===== src/rtl/uart_tx_wrapper_if.sv =====
`default_nettype none
// ============================================================================
// Module   : uart_tx_wrapper_if
// Purpose  : Word handshake between a producer and the UART transmitter.
// Revision : 1.0 - initial release
// ============================================================================
interface uart_tx_wrapper_if;
  logic [31:0] data_in;
  logic        data_valid;
  logic        data_ready;

  modport master (
    output data_in,
    output data_valid,
    input  data_ready
  );

  modport slave (
    input  data_in,
    input  data_valid,
    output data_ready
  );
endinterface
`default_nettype wire


===== src/rtl/uart_tx_wrapper.sv =====
`default_nettype none
// ============================================================================
// Module   : uart_tx_wrapper
// Purpose  : Word FIFO feeding a UART 8N1 serializer, 4 bytes per word, LSB first.
// Revision : 1.0 - initial release
// ============================================================================
module uart_tx_wrapper #(
  parameter int CLKS_PER_BIT = 868,
  parameter int FIFO_DEPTH   = 4
) (
  input  logic             clk,
  input  logic             reset_n,
  uart_tx_wrapper_if.slave bus,
  output logic             io_tx,
  output logic             busy,
  output logic             word_done
);

  localparam int AW = (FIFO_DEPTH > 1) ? $clog2(FIFO_DEPTH) : 1;
  localparam int PW = AW + 1;
  localparam int CW = (CLKS_PER_BIT > 1) ? $clog2(CLKS_PER_BIT) : 1;
  localparam logic [CW-1:0] BAUD_MAX = CW'(CLKS_PER_BIT - 1);
  localparam logic [PW-1:0] FULL_CNT = PW'(FIFO_DEPTH);

  typedef enum logic [1:0] {
    S_IDLE  = 2'd0,
    S_START = 2'd1,
    S_DATA  = 2'd2,
    S_STOP  = 2'd3
  } state_t;

  logic [31:0]   mem_q [FIFO_DEPTH];
  logic [31:0]   mem_d [FIFO_DEPTH];
  logic [PW-1:0] wr_ptr_q, wr_ptr_d;
  logic [PW-1:0] rd_ptr_q, rd_ptr_d;
  logic [PW-1:0] count_d;
  logic          data_ready_q, data_ready_d;

  state_t        state_q, state_d;
  logic [31:0]   shift_q, shift_d;
  logic [CW-1:0] baud_cnt_q, baud_cnt_d;
  logic [2:0]    bit_idx_q, bit_idx_d;
  logic [1:0]    byte_idx_q, byte_idx_d;
  logic          io_tx_q, io_tx_d;
  logic          word_done_q, word_done_d;

  logic          fifo_empty;
  logic          push;
  logic          pop;
  logic          baud_end;

  assign fifo_empty = (wr_ptr_q == rd_ptr_q);
  assign push       = bus.data_valid & data_ready_q;
  // Pop only from registered occupancy, so a fresh push is never popped on its own edge.
  assign pop        = (state_q == S_IDLE) && !fifo_empty;
  assign baud_end   = (baud_cnt_q == BAUD_MAX);

  always_comb begin
    mem_d    = mem_q;
    wr_ptr_d = wr_ptr_q + PW'(push);
    rd_ptr_d = rd_ptr_q + PW'(pop);
    if (push) begin
      mem_d[wr_ptr_q[AW-1:0]] = bus.data_in;
    end
    count_d      = wr_ptr_d - rd_ptr_d;
    data_ready_d = (count_d != FULL_CNT);
  end

  always_comb begin
    state_d     = state_q;
    shift_d     = shift_q;
    baud_cnt_d  = baud_cnt_q;
    bit_idx_d   = bit_idx_q;
    byte_idx_d  = byte_idx_q;
    word_done_d = 1'b0;
    case (state_q)
      S_IDLE: begin
        baud_cnt_d = '0;
        bit_idx_d  = '0;
        if (pop) begin
          shift_d    = mem_q[rd_ptr_q[AW-1:0]];
          byte_idx_d = '0;
          state_d    = S_START;
        end
      end
      S_START: begin
        if (baud_end) begin
          baud_cnt_d = '0;
          bit_idx_d  = '0;
          state_d    = S_DATA;
        end else begin
          baud_cnt_d = baud_cnt_q + CW'(1);
        end
      end
      S_DATA: begin
        if (baud_end) begin
          baud_cnt_d = '0;
          shift_d    = shift_q >> 1;
          if (bit_idx_q == 3'd7) begin
            bit_idx_d = '0;
            state_d   = S_STOP;
          end else begin
            bit_idx_d = bit_idx_q + 3'd1;
          end
        end else begin
          baud_cnt_d = baud_cnt_q + CW'(1);
        end
      end
      S_STOP: begin
        if (baud_end) begin
          baud_cnt_d = '0;
          if (byte_idx_q == 2'd3) begin
            byte_idx_d  = '0;
            word_done_d = 1'b1;
            state_d     = S_IDLE;
          end else begin
            byte_idx_d = byte_idx_q + 2'd1;
            state_d    = S_START;
          end
        end else begin
          baud_cnt_d = baud_cnt_q + CW'(1);
        end
      end
      default: state_d = S_IDLE;
    endcase
  end

  // Line level follows the current state, so it lags the state register by one edge.
  always_comb begin
    io_tx_d = 1'b1;
    case (state_q)
      S_START: io_tx_d = 1'b0;
      S_DATA:  io_tx_d = shift_q[0];
      default: io_tx_d = 1'b1;
    endcase
  end

  always_ff @(posedge clk or negedge reset_n) begin
    if (!reset_n) begin
      mem_q        <= '{default: '0};
      wr_ptr_q     <= '0;
      rd_ptr_q     <= '0;
      data_ready_q <= 1'b1;
      state_q      <= S_IDLE;
      shift_q      <= '0;
      baud_cnt_q   <= '0;
      bit_idx_q    <= '0;
      byte_idx_q   <= '0;
      io_tx_q      <= 1'b1;
      word_done_q  <= 1'b0;
    end else begin
      mem_q        <= mem_d;
      wr_ptr_q     <= wr_ptr_d;
      rd_ptr_q     <= rd_ptr_d;
      data_ready_q <= data_ready_d;
      state_q      <= state_d;
      shift_q      <= shift_d;
      baud_cnt_q   <= baud_cnt_d;
      bit_idx_q    <= bit_idx_d;
      byte_idx_q   <= byte_idx_d;
      io_tx_q      <= io_tx_d;
      word_done_q  <= word_done_d;
    end
  end

  assign bus.data_ready = data_ready_q;
  assign io_tx          = io_tx_q;
  assign word_done      = word_done_q;
  assign busy           = (state_q != S_IDLE) || !fifo_empty;

endmodule
`default_nettype wire


===== src/flat_wrapper.sv =====
// flat-port wrapper written by rule: the top's interface ports become plain ports
module uart_tx_wrapper_flat 
#(
  parameter int CLKS_PER_BIT = 868,
  parameter int FIFO_DEPTH   = 4
)
  (clk, reset_n, io_tx, busy, word_done, bus_data_in, bus_data_valid, bus_data_ready);
  uart_tx_wrapper_if bus_i ();
  input  logic clk;
  input  logic reset_n;
  output logic io_tx;
  output logic busy;
  output logic word_done;
  input wire logic [$bits(bus_i.data_in)-1:0] bus_data_in;
  input wire logic [$bits(bus_i.data_valid)-1:0] bus_data_valid;
  output wire logic [$bits(bus_i.data_ready)-1:0] bus_data_ready;
  assign bus_i.data_in = bus_data_in;
  assign bus_i.data_valid = bus_data_valid;
  assign bus_data_ready = bus_i.data_ready;
  uart_tx_wrapper #(.CLKS_PER_BIT(CLKS_PER_BIT), .FIFO_DEPTH(FIFO_DEPTH)) u_core (.clk(clk), .reset_n(reset_n), .bus(bus_i), .io_tx(io_tx), .busy(busy), .word_done(word_done));
endmodule

===== config.mk =====
export PLATFORM = ihp-sg13g2
export DESIGN_NAME = uart_tx_wrapper_flat
export DESIGN_NICKNAME = d
export VERILOG_FILES = /design/src/rtl/uart_tx_wrapper_if.sv /design/src/rtl/uart_tx_wrapper.sv /design/src/flat_wrapper.sv
export SDC_FILE = /design/constraint.sdc
export NUM_CORES = 1
export LEC_CHECK = 0
export ABC_AREA = 1
export ABC_CLOCK_PERIOD_IN_PS = 1200
export BUFFER_PORTS_ARGS = -buffer_cell sg13g2_buf_2
export CAP_MARGIN = 10
export CORE_UTILIZATION = 30
export CTS_CLUSTER_SIZE = 8
export DETAILED_ROUTE_END_ITERATION = 8
export PLACE_DENSITY = 0.44
export SLEW_MARGIN = 20
export SYNTH_ARGS = -nofsm -noshare
export SYNTH_HDL_FRONTEND = slang
export SYNTH_SLANG_ARGS = --single-unit

===== constraint.sdc =====
create_clock -name clk -period 1.2 [get_ports clk]
set_input_delay 0.24 -clock clk [delete_from_list [all_inputs] [get_ports clk]]
set_output_delay 0.24 -clock clk [all_outputs]
set_load 0.05 [all_outputs]

* Word-level counts from Yosys, hierarchy flattened
Index checks and enable logic that the tools add are counted.
** Cells by class
- Reduce and logical (&&, ||, !) cells :: 14
- $add $sub $neg :: 6
- Multiplexer cells :: 30
- Equality and inequality tests :: 13
- Bitwise logic cells :: 3
- Order comparisons :: 3
** Operator list (count)
- 32-bit 2-to-1 mux :: 5
- 128-bit bitwise mux :: 1
- 32-bit binary-select mux with 2-bit select :: 1
- 32-bit demux with 2-bit select :: 1
- 32-bit case mux with 2 select lines :: 1
- 10-bit case mux with 2 select lines :: 1
- 2-bit 2-to-1 mux :: 8
- 10-bit by 1-bit adder with 10-bit output (second input constant) :: 1
- 10-bit equality test (second input constant) :: 1
- 10-bit 2-to-1 mux :: 1
- 2-bit by 1-bit inequality test with 1-bit output (second input constant) :: 5
- 3-bit 2-to-1 mux :: 3
- 3-bit case mux with 3 select lines :: 1
- 3-bit AND reduction :: 3
- 2-bit case mux with 4 select lines :: 1
- 3-bit by 1-bit adder with 3-bit output :: 2
- 2-bit equality test (second input constant) :: 3
- 3-bit >= comparator (second input constant) :: 2
- 2-bit inverter with 3-bit output :: 2
- 2-bit nonzero test :: 3
- 5-bit AND reduction :: 1
- 1-bit 2-to-1 mux :: 4
- 2-bit case mux with 2 select lines :: 1
- 3-bit by 1-bit adder with 3-bit output (second input constant) :: 1
- other kinds (15) :: 16
** Word-level totals
- Logic and storage cells :: 83
- Register bits after elaboration :: 186
- Input bits :: 35

* Longest topological paths before layout
Gate-level depths: netlist of the first run.
- Word-level depth :: 6
- Gate-level depth with buffers :: 11
- Gate-level depth less buffers :: 9

* Least setup slack after synthesis of the first run
OpenSTA, ideal clock, no wires.
- Path type :: register to register
- Start :: reg u_core.wr_ptr_q[0]
- End :: reg u_core.state_q[0]
- Library setup time :: 0.131 ns
- Slack :: 0.033 ns
- Arrival :: 1.036 ns
- Buffers on the path :: 2
- Period minus slack after synthesis :: 1.167 ns
- Stages on the path, launching flop included :: 9
- Path through :: dfrbpq_1 buf_8 xnor2_1 nand3_1 buf_4 nand2b_1 nand3_1 nand2_1 o21ai_1
** Between the ends
- Word-level cells in the longest chain between the ends :: 5
** Ends and longest elaborated chain
- start, declared :: RTL line uart_tx_wrapper.sv:34 : logic [PW-1:0] wr_ptr_q, wr_ptr_d;
- start signal, assigned :: RTL line uart_tx_wrapper.sv:153 : wr_ptr_q <= wr_ptr_d;
- 3-bit equality test :: RTL line uart_tx_wrapper.sv:52 : assign fifo_empty = (wr_ptr_q == rd_ptr_q);
- 1-bit logical NOT :: RTL line uart_tx_wrapper.sv:55 : assign pop = (state_q == S_IDLE) && !fifo_empty;
- 1-bit logical AND :: RTL line uart_tx_wrapper.sv:55
- 2-bit by 1-bit inequality test with 1-bit output (no line)
- 5-bit AND reduction (no line)
- end signal, assigned :: RTL line uart_tx_wrapper.sv:156 : state_q <= state_d;
- end, declared :: RTL line uart_tx_wrapper.sv:39 : state_t state_q, state_d;
No other way between the ends.
A chain may end at the register's enable or synchronous reset.

* Final worst setup path of the first run
- Start :: reg u_core.rd_ptr_q[1]
- End :: out busy
** Between the ends
- Word-level cells in the longest chain between the ends :: 3
** Ends and longest elaborated chain
- start, declared :: RTL line uart_tx_wrapper.sv:35 : logic [PW-1:0] rd_ptr_q, rd_ptr_d;
- start signal, assigned :: RTL line uart_tx_wrapper.sv:154 : rd_ptr_q <= rd_ptr_d;
- 3-bit equality test :: RTL line uart_tx_wrapper.sv:52
- 1-bit logical NOT :: RTL line uart_tx_wrapper.sv:169 : assign busy = (state_q != S_IDLE) || !fifo_empty;
- 1-bit logical OR :: RTL line uart_tx_wrapper.sv:169
- end, declared :: RTL line flat_wrapper.sv:12 : output logic busy;
No other way between the ends.

==> flow_metrics.env, run 1 <==
export IMPL_slew_headroom_pct=91.22
export IMPL_grt_pass1_wl_um=48300
export IMPL_yosys_register_bits=186
export IMPL_fin_skew_ps=6.809
export IMPL_multi_input_area_sq_um=5383
export IMPL_final_cell_mix="o21ai_1 (255), dfrbpq_1 (180), nand2_1 (172)"
export IMPL_p_clk_share_pct=28.3
export IMPL_final_nets=1253
export IMPL_violations="max-fanout violations, negative setup slack"
export IMPL_grt_max_degree=17
export IMPL_tightest_slew_ps=220.2
export IMPL_p_sw_share_pct=21.21
export IMPL_core_area_sq_um=52150
export IMPL_min_to="u_core.mem_q[43]"
export IMPL_p_per_area_nw_per_um2=1072
export IMPL_htree_levels=5
export IMPL_syn_avg_cell_area_sq_um=15.72
export IMPL_reg2reg_from="u_core.rd_ptr_q[1]"
export IMPL_numCtsBuffers=49
export IMPL_worstPathMaxFanout=4
export IMPL_setup_ws_ps=-87.23
export IMPL_ys_warn_count=1
export IMPL_final_util_pct=37.51
export IMPL_vias_per_cell=5.809
export IMPL_mostFrequentLayoutCell="o21ai_1"
export IMPL_antenna_found_initial=0
export IMPL_postCtsHoldBufs=0
export IMPL_cts_tree="built"
export IMPL_cp_num_buf_inv=1
export IMPL_syn_inst=1014
export IMPL_r2r_cells=9
export IMPL_cts_buffer_depth=3
export IMPL_cp_required_ps=960
export IMPL_fillers=3357
export IMPL_clkTransAtPathRegs_ps=30
export IMPL_synth_area_leaders="dfrbpq_1 (57%), o21ai_1 (15%), nand2_1 (8.4%)"
export IMPL_p_seq_share_pct=56.0
export IMPL_finalSetupViolations=1
export IMPL_grt_total_usage_pct=5.809
export IMPL_grt_setup_unrepaired="yes"
export IMPL_dr_pass1_iters=4
export IMPL_antenna_left=0
export IMPL_ir_worst_vdd_v=0.01781
export IMPL_clock_latency_ps=370
export IMPL_die_area_sq_um=70510
export IMPL_cp_startpoint="u_core.rd_ptr_q[1]"
export IMPL_num_rows=60
export IMPL_cts_root_buf="buf_8"
export IMPL_path_cells="xnor2_1 -> nand3_1 -> nand2b_2 -> buf_8"
export IMPL_p_sw_mw=4.448
export IMPL_antennaDiodeCount=0
export IMPL_post_drt_wl_per_cell_um=24.80
export IMPL_io_buffer_count=38
export IMPL_crit_path_top_delay_cell="dfrbpq_2"
export IMPL_max_cap_violations=0
export IMPL_fmax_mhz=776.9
export IMPL_syn_area_sq_um=15940
export IMPL_pre_cts_ws_ps=24.82
export IMPL_ioPinCount=39
export IMPL_p_int_mw=16.52
export IMPL_hpwl_um=22430
export IMPL_yosys_area_top_type_share_pct=57.15
export IMPL_drv_fanout=1
export IMPL_initial_core_util_pct=30.57
export IMPL_power_share_combinational_pct=15.6
export IMPL_seq_area_frac_synth_pct=57.15
export IMPL_hp_start="bus_data_in[11]"
export IMPL_grt_pass1_vias=7524
export IMPL_critical_path_class="flip-flop to primary output"
export IMPL_hold_viol=0
export IMPL_min_period_ps=1287
export IMPL_status="finished with violations"
export IMPL_wl_um=30310
export IMPL_yosys_area_top_type="dfrbpq_1"
export IMPL_grt_overflow=0
export IMPL_drv_slew=0
export IMPL_p_leak_nw=2151
export IMPL_whs_path_depth=3
export IMPL_drc_errors=0
export IMPL_min_path_type="input port to flip-flop"
export IMPL_critPathMaxStageDelay_ps=200
export IMPL_seqCellArea_sq_um=9123
export IMPL_cp_end_kind="primary output"
export IMPL_ys_types=25
export IMPL_r2r_end="u_core.shift_q[12]"
export IMPL_die_y_um=265.5
export IMPL_synth_fp_nets=1049
export IMPL_taps=0
export IMPL_crit_arrival_ps=1050
export IMPL_crit_family="simple AND/OR/NAND/NOR gates"
export IMPL_num_vias=7099
export IMPL_syn_to_final_growth_pct=22.68
export IMPL_drtIter0Drc=272
export IMPL_drive_above_1_share_pct=18.99
export IMPL_gp_congestion=0.4555
export IMPL_cts_sinks=186
export IMPL_start_kind="flip-flop"
export IMPL_die_w_um=265.5
export IMPL_finalCritPeriodShare_pct=107.3
export IMPL_p_total_mw=20.97
export IMPL_reg2reg_setup_slack_ps=40
## final cells by class
| class | count | share of cell area, % |
|---|---|---|
| clock buffers | 49 | 7.690 |
| flip-flops and latches | 186 | 46.64 |
| repair buffers | 221 | 13.85 |
| multi-input cells | 612 | 27.52 |
| inverters | 148 | 4.128 |
| clock inverters | 6 | 0.1670 |
## worst max-delay path by stage
stage | end | slack, ps | cells past startpoint
3_3_place_gp | u_core.shift_q[13] | 20 | 9
4_1_cts | busy | -160 | 4
2_1_floorplan | u_core.state_q[0] | 30 | 8
5_1_grt | busy | -200 | 4
3_5_place_dp | u_core.shift_q[30] | 20 | 9
6_report | busy | -90 | 4
## cells in the mapped netlist
cell type / number
a21o_1: 2
a21oi_1: 72
a22oi_1: 2
and2_1: 2
buf_1: 38
buf_2: 18
buf_4: 2
buf_8: 10
dfrbpq_1: 186
inv_1: 147
inv_2: 1
mux2_1: 1
nand2_1: 184
nand2_2: 5
nand2b_1: 3
nand3_1: 40
nand4_1: 2
nor2_1: 16
nor2_2: 4
nor3_1: 11
nor3_2: 3
nor4_2: 2
o21ai_1: 255
xnor2_1: 7
xor2_1: 1
## worst reg2reg max path, delay by kind of cell (launching register included)
| family | cells | stage delay, ps |
|---|---|---|
| AOI/OAI and AO/OA | 1 | 80 |
| xor gates and xnor gates | 1 | 90 |
| buffers and inverters | 4 | 410 |
| DFF | 1 | 200 |
| and+or+nand+nor | 3 | 260 |
## state kept, by name, summed over array words and instances, names as in the netlist
signal / count
u_core.wr_ptr_q: 3
u_core.io_tx: 1
u_core.mem_q: 128
u_core.byte_idx_q: 2
u_core.word_done: 1
u_core.rd_ptr_q: 3
u_core.state_q: 2
u_core.bit_idx_q: 3
u_core.bus.data_ready: 1
u_core.shift_q: 32
u_core.baud_cnt_q: 10
## power groups by stage
stage               Sequential, mW  Combinational (mW)  Clock, mW
floorplan                     11.6                2.19          0
global placement              11.8                3.18          0
detailed placement            11.8                3.22          0
CTS                           11.8                3.28       6.04
global route                  11.9                3.82       6.34
finish                        11.8                3.28       5.94
## through the flow
| stage | instance area [sq um] | hold slack, ps | TNS (ps) | instances |
|---|---|---|---|---|
| 3_3_place_gp | 17480 | 270.9 | 0 | 1155 |
| 2_1_floorplan | 15940 | 258.8 | 0 | 1014 |
| 4_1_cts | 19110 | 75.44 | -1385 | 1218 |
| 3_5_place_dp | 17480 | 279.8 | 0 | 1155 |
| 5_1_grt | 19560 | 79.92 | -2020 | 1222 |
| 6_report | 19560 | 103.0 | -87.23 | 1222 |
## repair_timing
item,CTS,global route
endpoints found under the setup margin,1,62
pin swaps,3,24
cloned,0,0
setup buffers,8,48
resized for setup,11,59
## kinds of logic (layout without fill, tap and decap cells)
group | Yosys count | after routing | synth area share [%]
AOI/OAI and AO/OA | 331 | 331 | 18.90
and+or+nand+nor | 272 | 272 | 13.62
buffers and inverters | 216 | 424 | 9.480
DFF | 186 | 186 | 57.15
xor gates and xnor gates | 8 | 8 | 0.7284
muxes | 1 | 1 | 0.1138
## layer usage
layer / vias to the layer above / track usage, % / wire (um)
Metal4: 0 / 0 / 88
Metal3: 26 / 9.649 / 13650
Metal5: - / 0 / 0
Metal2: 3213 / 13.98 / 16570
Metal1: 3860 / - / -
Note: power is estimated with default switching activity, not from simulation.
==> run 2, diff against run 1 <==
--- a/config.mk
+++ b/config.mk
@@ -5,7 +5,6 @@
 export SDC_FILE = /design/constraint.sdc
 export NUM_CORES = 1
 export LEC_CHECK = 0
-export ABC_AREA = 1
 export ABC_CLOCK_PERIOD_IN_PS = 1200
 export BUFFER_PORTS_ARGS = -buffer_cell sg13g2_buf_2
 export CAP_MARGIN = 10
==> flow_metrics.env, run 2 <==
export IMPL_vias_per_cell=6.529
export IMPL_cp_end_kind="primary output"
export IMPL_r2r_cells=7
export IMPL_cts_sinks=186
export IMPL_tightest_slew_ps=229.8
export IMPL_seq_area_frac_synth_pct=59.28
export IMPL_cts_tree="built"
export IMPL_finalSetupViolations=32
export IMPL_taps=0
export IMPL_synth_most_common_cell="mux2_1"
export IMPL_mostFrequentLayoutCell="mux2_1"
export IMPL_final_area_sq_um=18860
export IMPL_num_vias=5001
export IMPL_ys_types=32
export IMPL_syn_area_sq_um=15370
export IMPL_fin_tns_setup_ps=-1107
export IMPL_die_y_um=261.4
export IMPL_fmax_mhz=747.4
export IMPL_reg_largest_list="u_core.mem_q: 128 flops, u_core.shift_q: 32 flops, u_core.baud_cnt_q: 10 flops"
export IMPL_fin_cells=766
export IMPL_yosys_area_top_type_share_pct=59.28
export IMPL_die_w_um=261.4
export IMPL_max_cap_violations=0
export IMPL_cts_buffer_depth=3
export IMPL_whs_ps=80.14
export IMPL_gp_congestion=0.4534
export IMPL_cts_root_buf="buf_8"
export IMPL_synth_area_leaders="dfrbpq_1 (59%), mux2_1 (22%), mux4_1 (7.9%)"
export IMPL_syn_to_final_growth_pct=22.72
export IMPL_initial_core_util_pct=30.49
export IMPL_io_buffer_count=38
export IMPL_syn_inst=574
export IMPL_p_per_area_nw_per_um2=1316
export IMPL_topRoutingLayerUsed="Metal4"
export IMPL_post_drt_wl_per_cell_um=35.13
export IMPL_setup_ws_ps=-138.0
export IMPL_p_leak_nw=2131
export IMPL_crit_arrival_ps=1100
export IMPL_grt_total_usage_pct=5.239
export IMPL_largest_reg_flops=128
export IMPL_slew_headroom_pct=90.83
export IMPL_ioPinCount=39
export IMPL_syn_avg_cell_area_sq_um=26.78
export IMPL_start_kind="flip-flop"
export IMPL_antenna_left=0
export IMPL_reg2reg_from="u_core.baud_cnt_q[0]"
export IMPL_drive_above_1_share_pct=24.15
export IMPL_synth_fp_nets=609
export IMPL_fin_skew_ps=9.853
export IMPL_num_rows=59
export IMPL_violations="max-fanout violations, negative setup slack"
export IMPL_dr_pass1_iters=4
export IMPL_die_area_sq_um=68310
export IMPL_hpwl_um=19180
export IMPL_r2r_end="u_core.shift_q[22]"
export IMPL_grt_pass1_vias=5702
export IMPL_grt_setup_unrepaired="yes"
export IMPL_dp_cells=693
export IMPL_netlist_top_cells_count="mux2_1 (188), dfrbpq_1 (186), mux4_1 (32)"
export IMPL_htree_levels=5
export IMPL_ir_worst_vdd_v=0.01959
export IMPL_cp_required_ps=960
export IMPL_core_area_sq_um=50420
export IMPL_metal3_length_um=12250
export IMPL_final_nets=797
export IMPL_antenna_found_initial=0
export IMPL_drv_fanout=1
export IMPL_drtIter0Drc=195
export IMPL_worstPathMaxFanout=2
export IMPL_min_path_type="input port to flip-flop"
export IMPL_antennaDiodeCount=0
export IMPL_drv_slew=0
export IMPL_critical_path_class="flip-flop to primary output"
export IMPL_ys_warn_count=1
export IMPL_synthFlopType="dfrbpq_1"
export IMPL_wl_metal2_um=14600
export IMPL_hold_viol=0
export IMPL_status="finished with violations"
export IMPL_wl_um=26910
export IMPL_clkTransAtPathRegs_ps=30
export IMPL_yosys_area_top_type="dfrbpq_1"
export IMPL_grt_overflow=0
export IMPL_numCtsBuffers=49
export IMPL_min_period_ps=1338
export IMPL_finalCritPeriodShare_pct=111.5
export IMPL_yosys_register_bits=186
export IMPL_placed_cell_area_sq_um=16960
export IMPL_grt_pass1_wl_um=40980
export IMPL_crit_path_end="busy"
export IMPL_grt_max_degree=17
export IMPL_final_cell_mix="mux2_1 (188), dfrbpq_1 (177), buf_1 (63)"
export IMPL_metal4_length_um=59
export IMPL_clock_latency_ps=380
export IMPL_drc_errors=0
export IMPL_reg2reg_setup_slack_ps=-50
export IMPL_cp_startpoint="u_core.wr_ptr_q[0]"
export IMPL_top_register="u_core.mem_q"
run 2: cell count changes in the layout (fill, tap and decap cells not counted), moves of 4 or more:
cell	before	now
mux2_1	1	188
nand2_1	172	18
buf_1	74	63
nand3_1	40	5
nand2_2	17	4
o21ai_1	255	7
buf_2	82	61
xor2_1	1	10
inv_1	153	16
buf_8	66	62
xnor2_1	7	12
a21oi_1	72	7
buf_4	26	11
mux4_1	0	32
run 2: power by group:
group / internal, mW / switching [mW]
Combinational: 3.95 / 2.14
Sequential: 11.9 / 0.859
Clock: 3.97 / 1.96
Total: 19.9 / 4.96
run 2: stage by stage:
stage               utilization (%)  power, mW  worst slack [ps]
floorplan                         -      16.86            -110.4
global placement              33.64      18.71            -205.2
detailed placement            33.64      18.80            -198.2
CTS                           37.12      24.92            -151.8
global route                  37.41      25.89            -239.9
finish                        37.41      24.83            -138.0
run 2: cells by family after synthesis:
| logic type | count (synthesis) | synth area share [%] |
|---|---|---|
| AO/OA/AOI/OAI | 17 | 1.110 |
| AND/OR/NAND/NOR | 81 | 4.627 |
| flip-flops | 186 | 59.28 |
| XOR/XNOR | 22 | 2.077 |
| multiplexers | 222 | 30.38 |
| buffers and inverters | 46 | 2.526 |
run 2: worst min path at each step:
stage / startpoint / endpoint / slack (ps) / cells past startpoint
final: bus_data_in[3] / u_core.mem_q[35] / 80 / 2
after global routing: bus_data_in[31] / u_core.mem_q[95] / 30 / 2
after CTS: bus_data_in[3] / u_core.mem_q[67] / 50 / 2
after detailed placement: u_core.shift_q[0] / u_core.io_tx / 300 / 1
after global placement: u_core.shift_q[0] / u_core.io_tx / 310 / 1
after floorplan: u_core.shift_q[0] / u_core.io_tx / 260 / 1
run 2: final cells by class:
class	count	area (sq um)
multi-input combinational	342	5920
clock inverter	6	32.66
fill	3016	31560
clock buffer	49	1504
sequential	186	9128
timing repair buffer	172	2217
inverter	11	61.69
run 2: critical path, cell delays in order (launching register included):
cell and delay [ps]:
dfrbpq_2 180, xor2_1 110, buf_2 100, nor3_2 120
nand2_2 100, buf_8 110
run 2: repair_timing:
| action | 4_1_cts | 5_1_grt |
|---|---|---|
| pin swaps | 8 | 6 |
| endpoints found under the setup margin | 62 | 91 |
| setup buffers | 9 | 26 |
| hold endpoints to repair | 0 | 0 |
| gates resized for setup | 18 | 14 |
| hold buffers | 0 | 0 |
run 2: layer usage:
metal   up-vias  global-route usage [%]
Metal1     2645                       -
Metal2     2342                   12.46
Metal3       14                   8.836
Metal4        0                       0
Metal5        -                       0
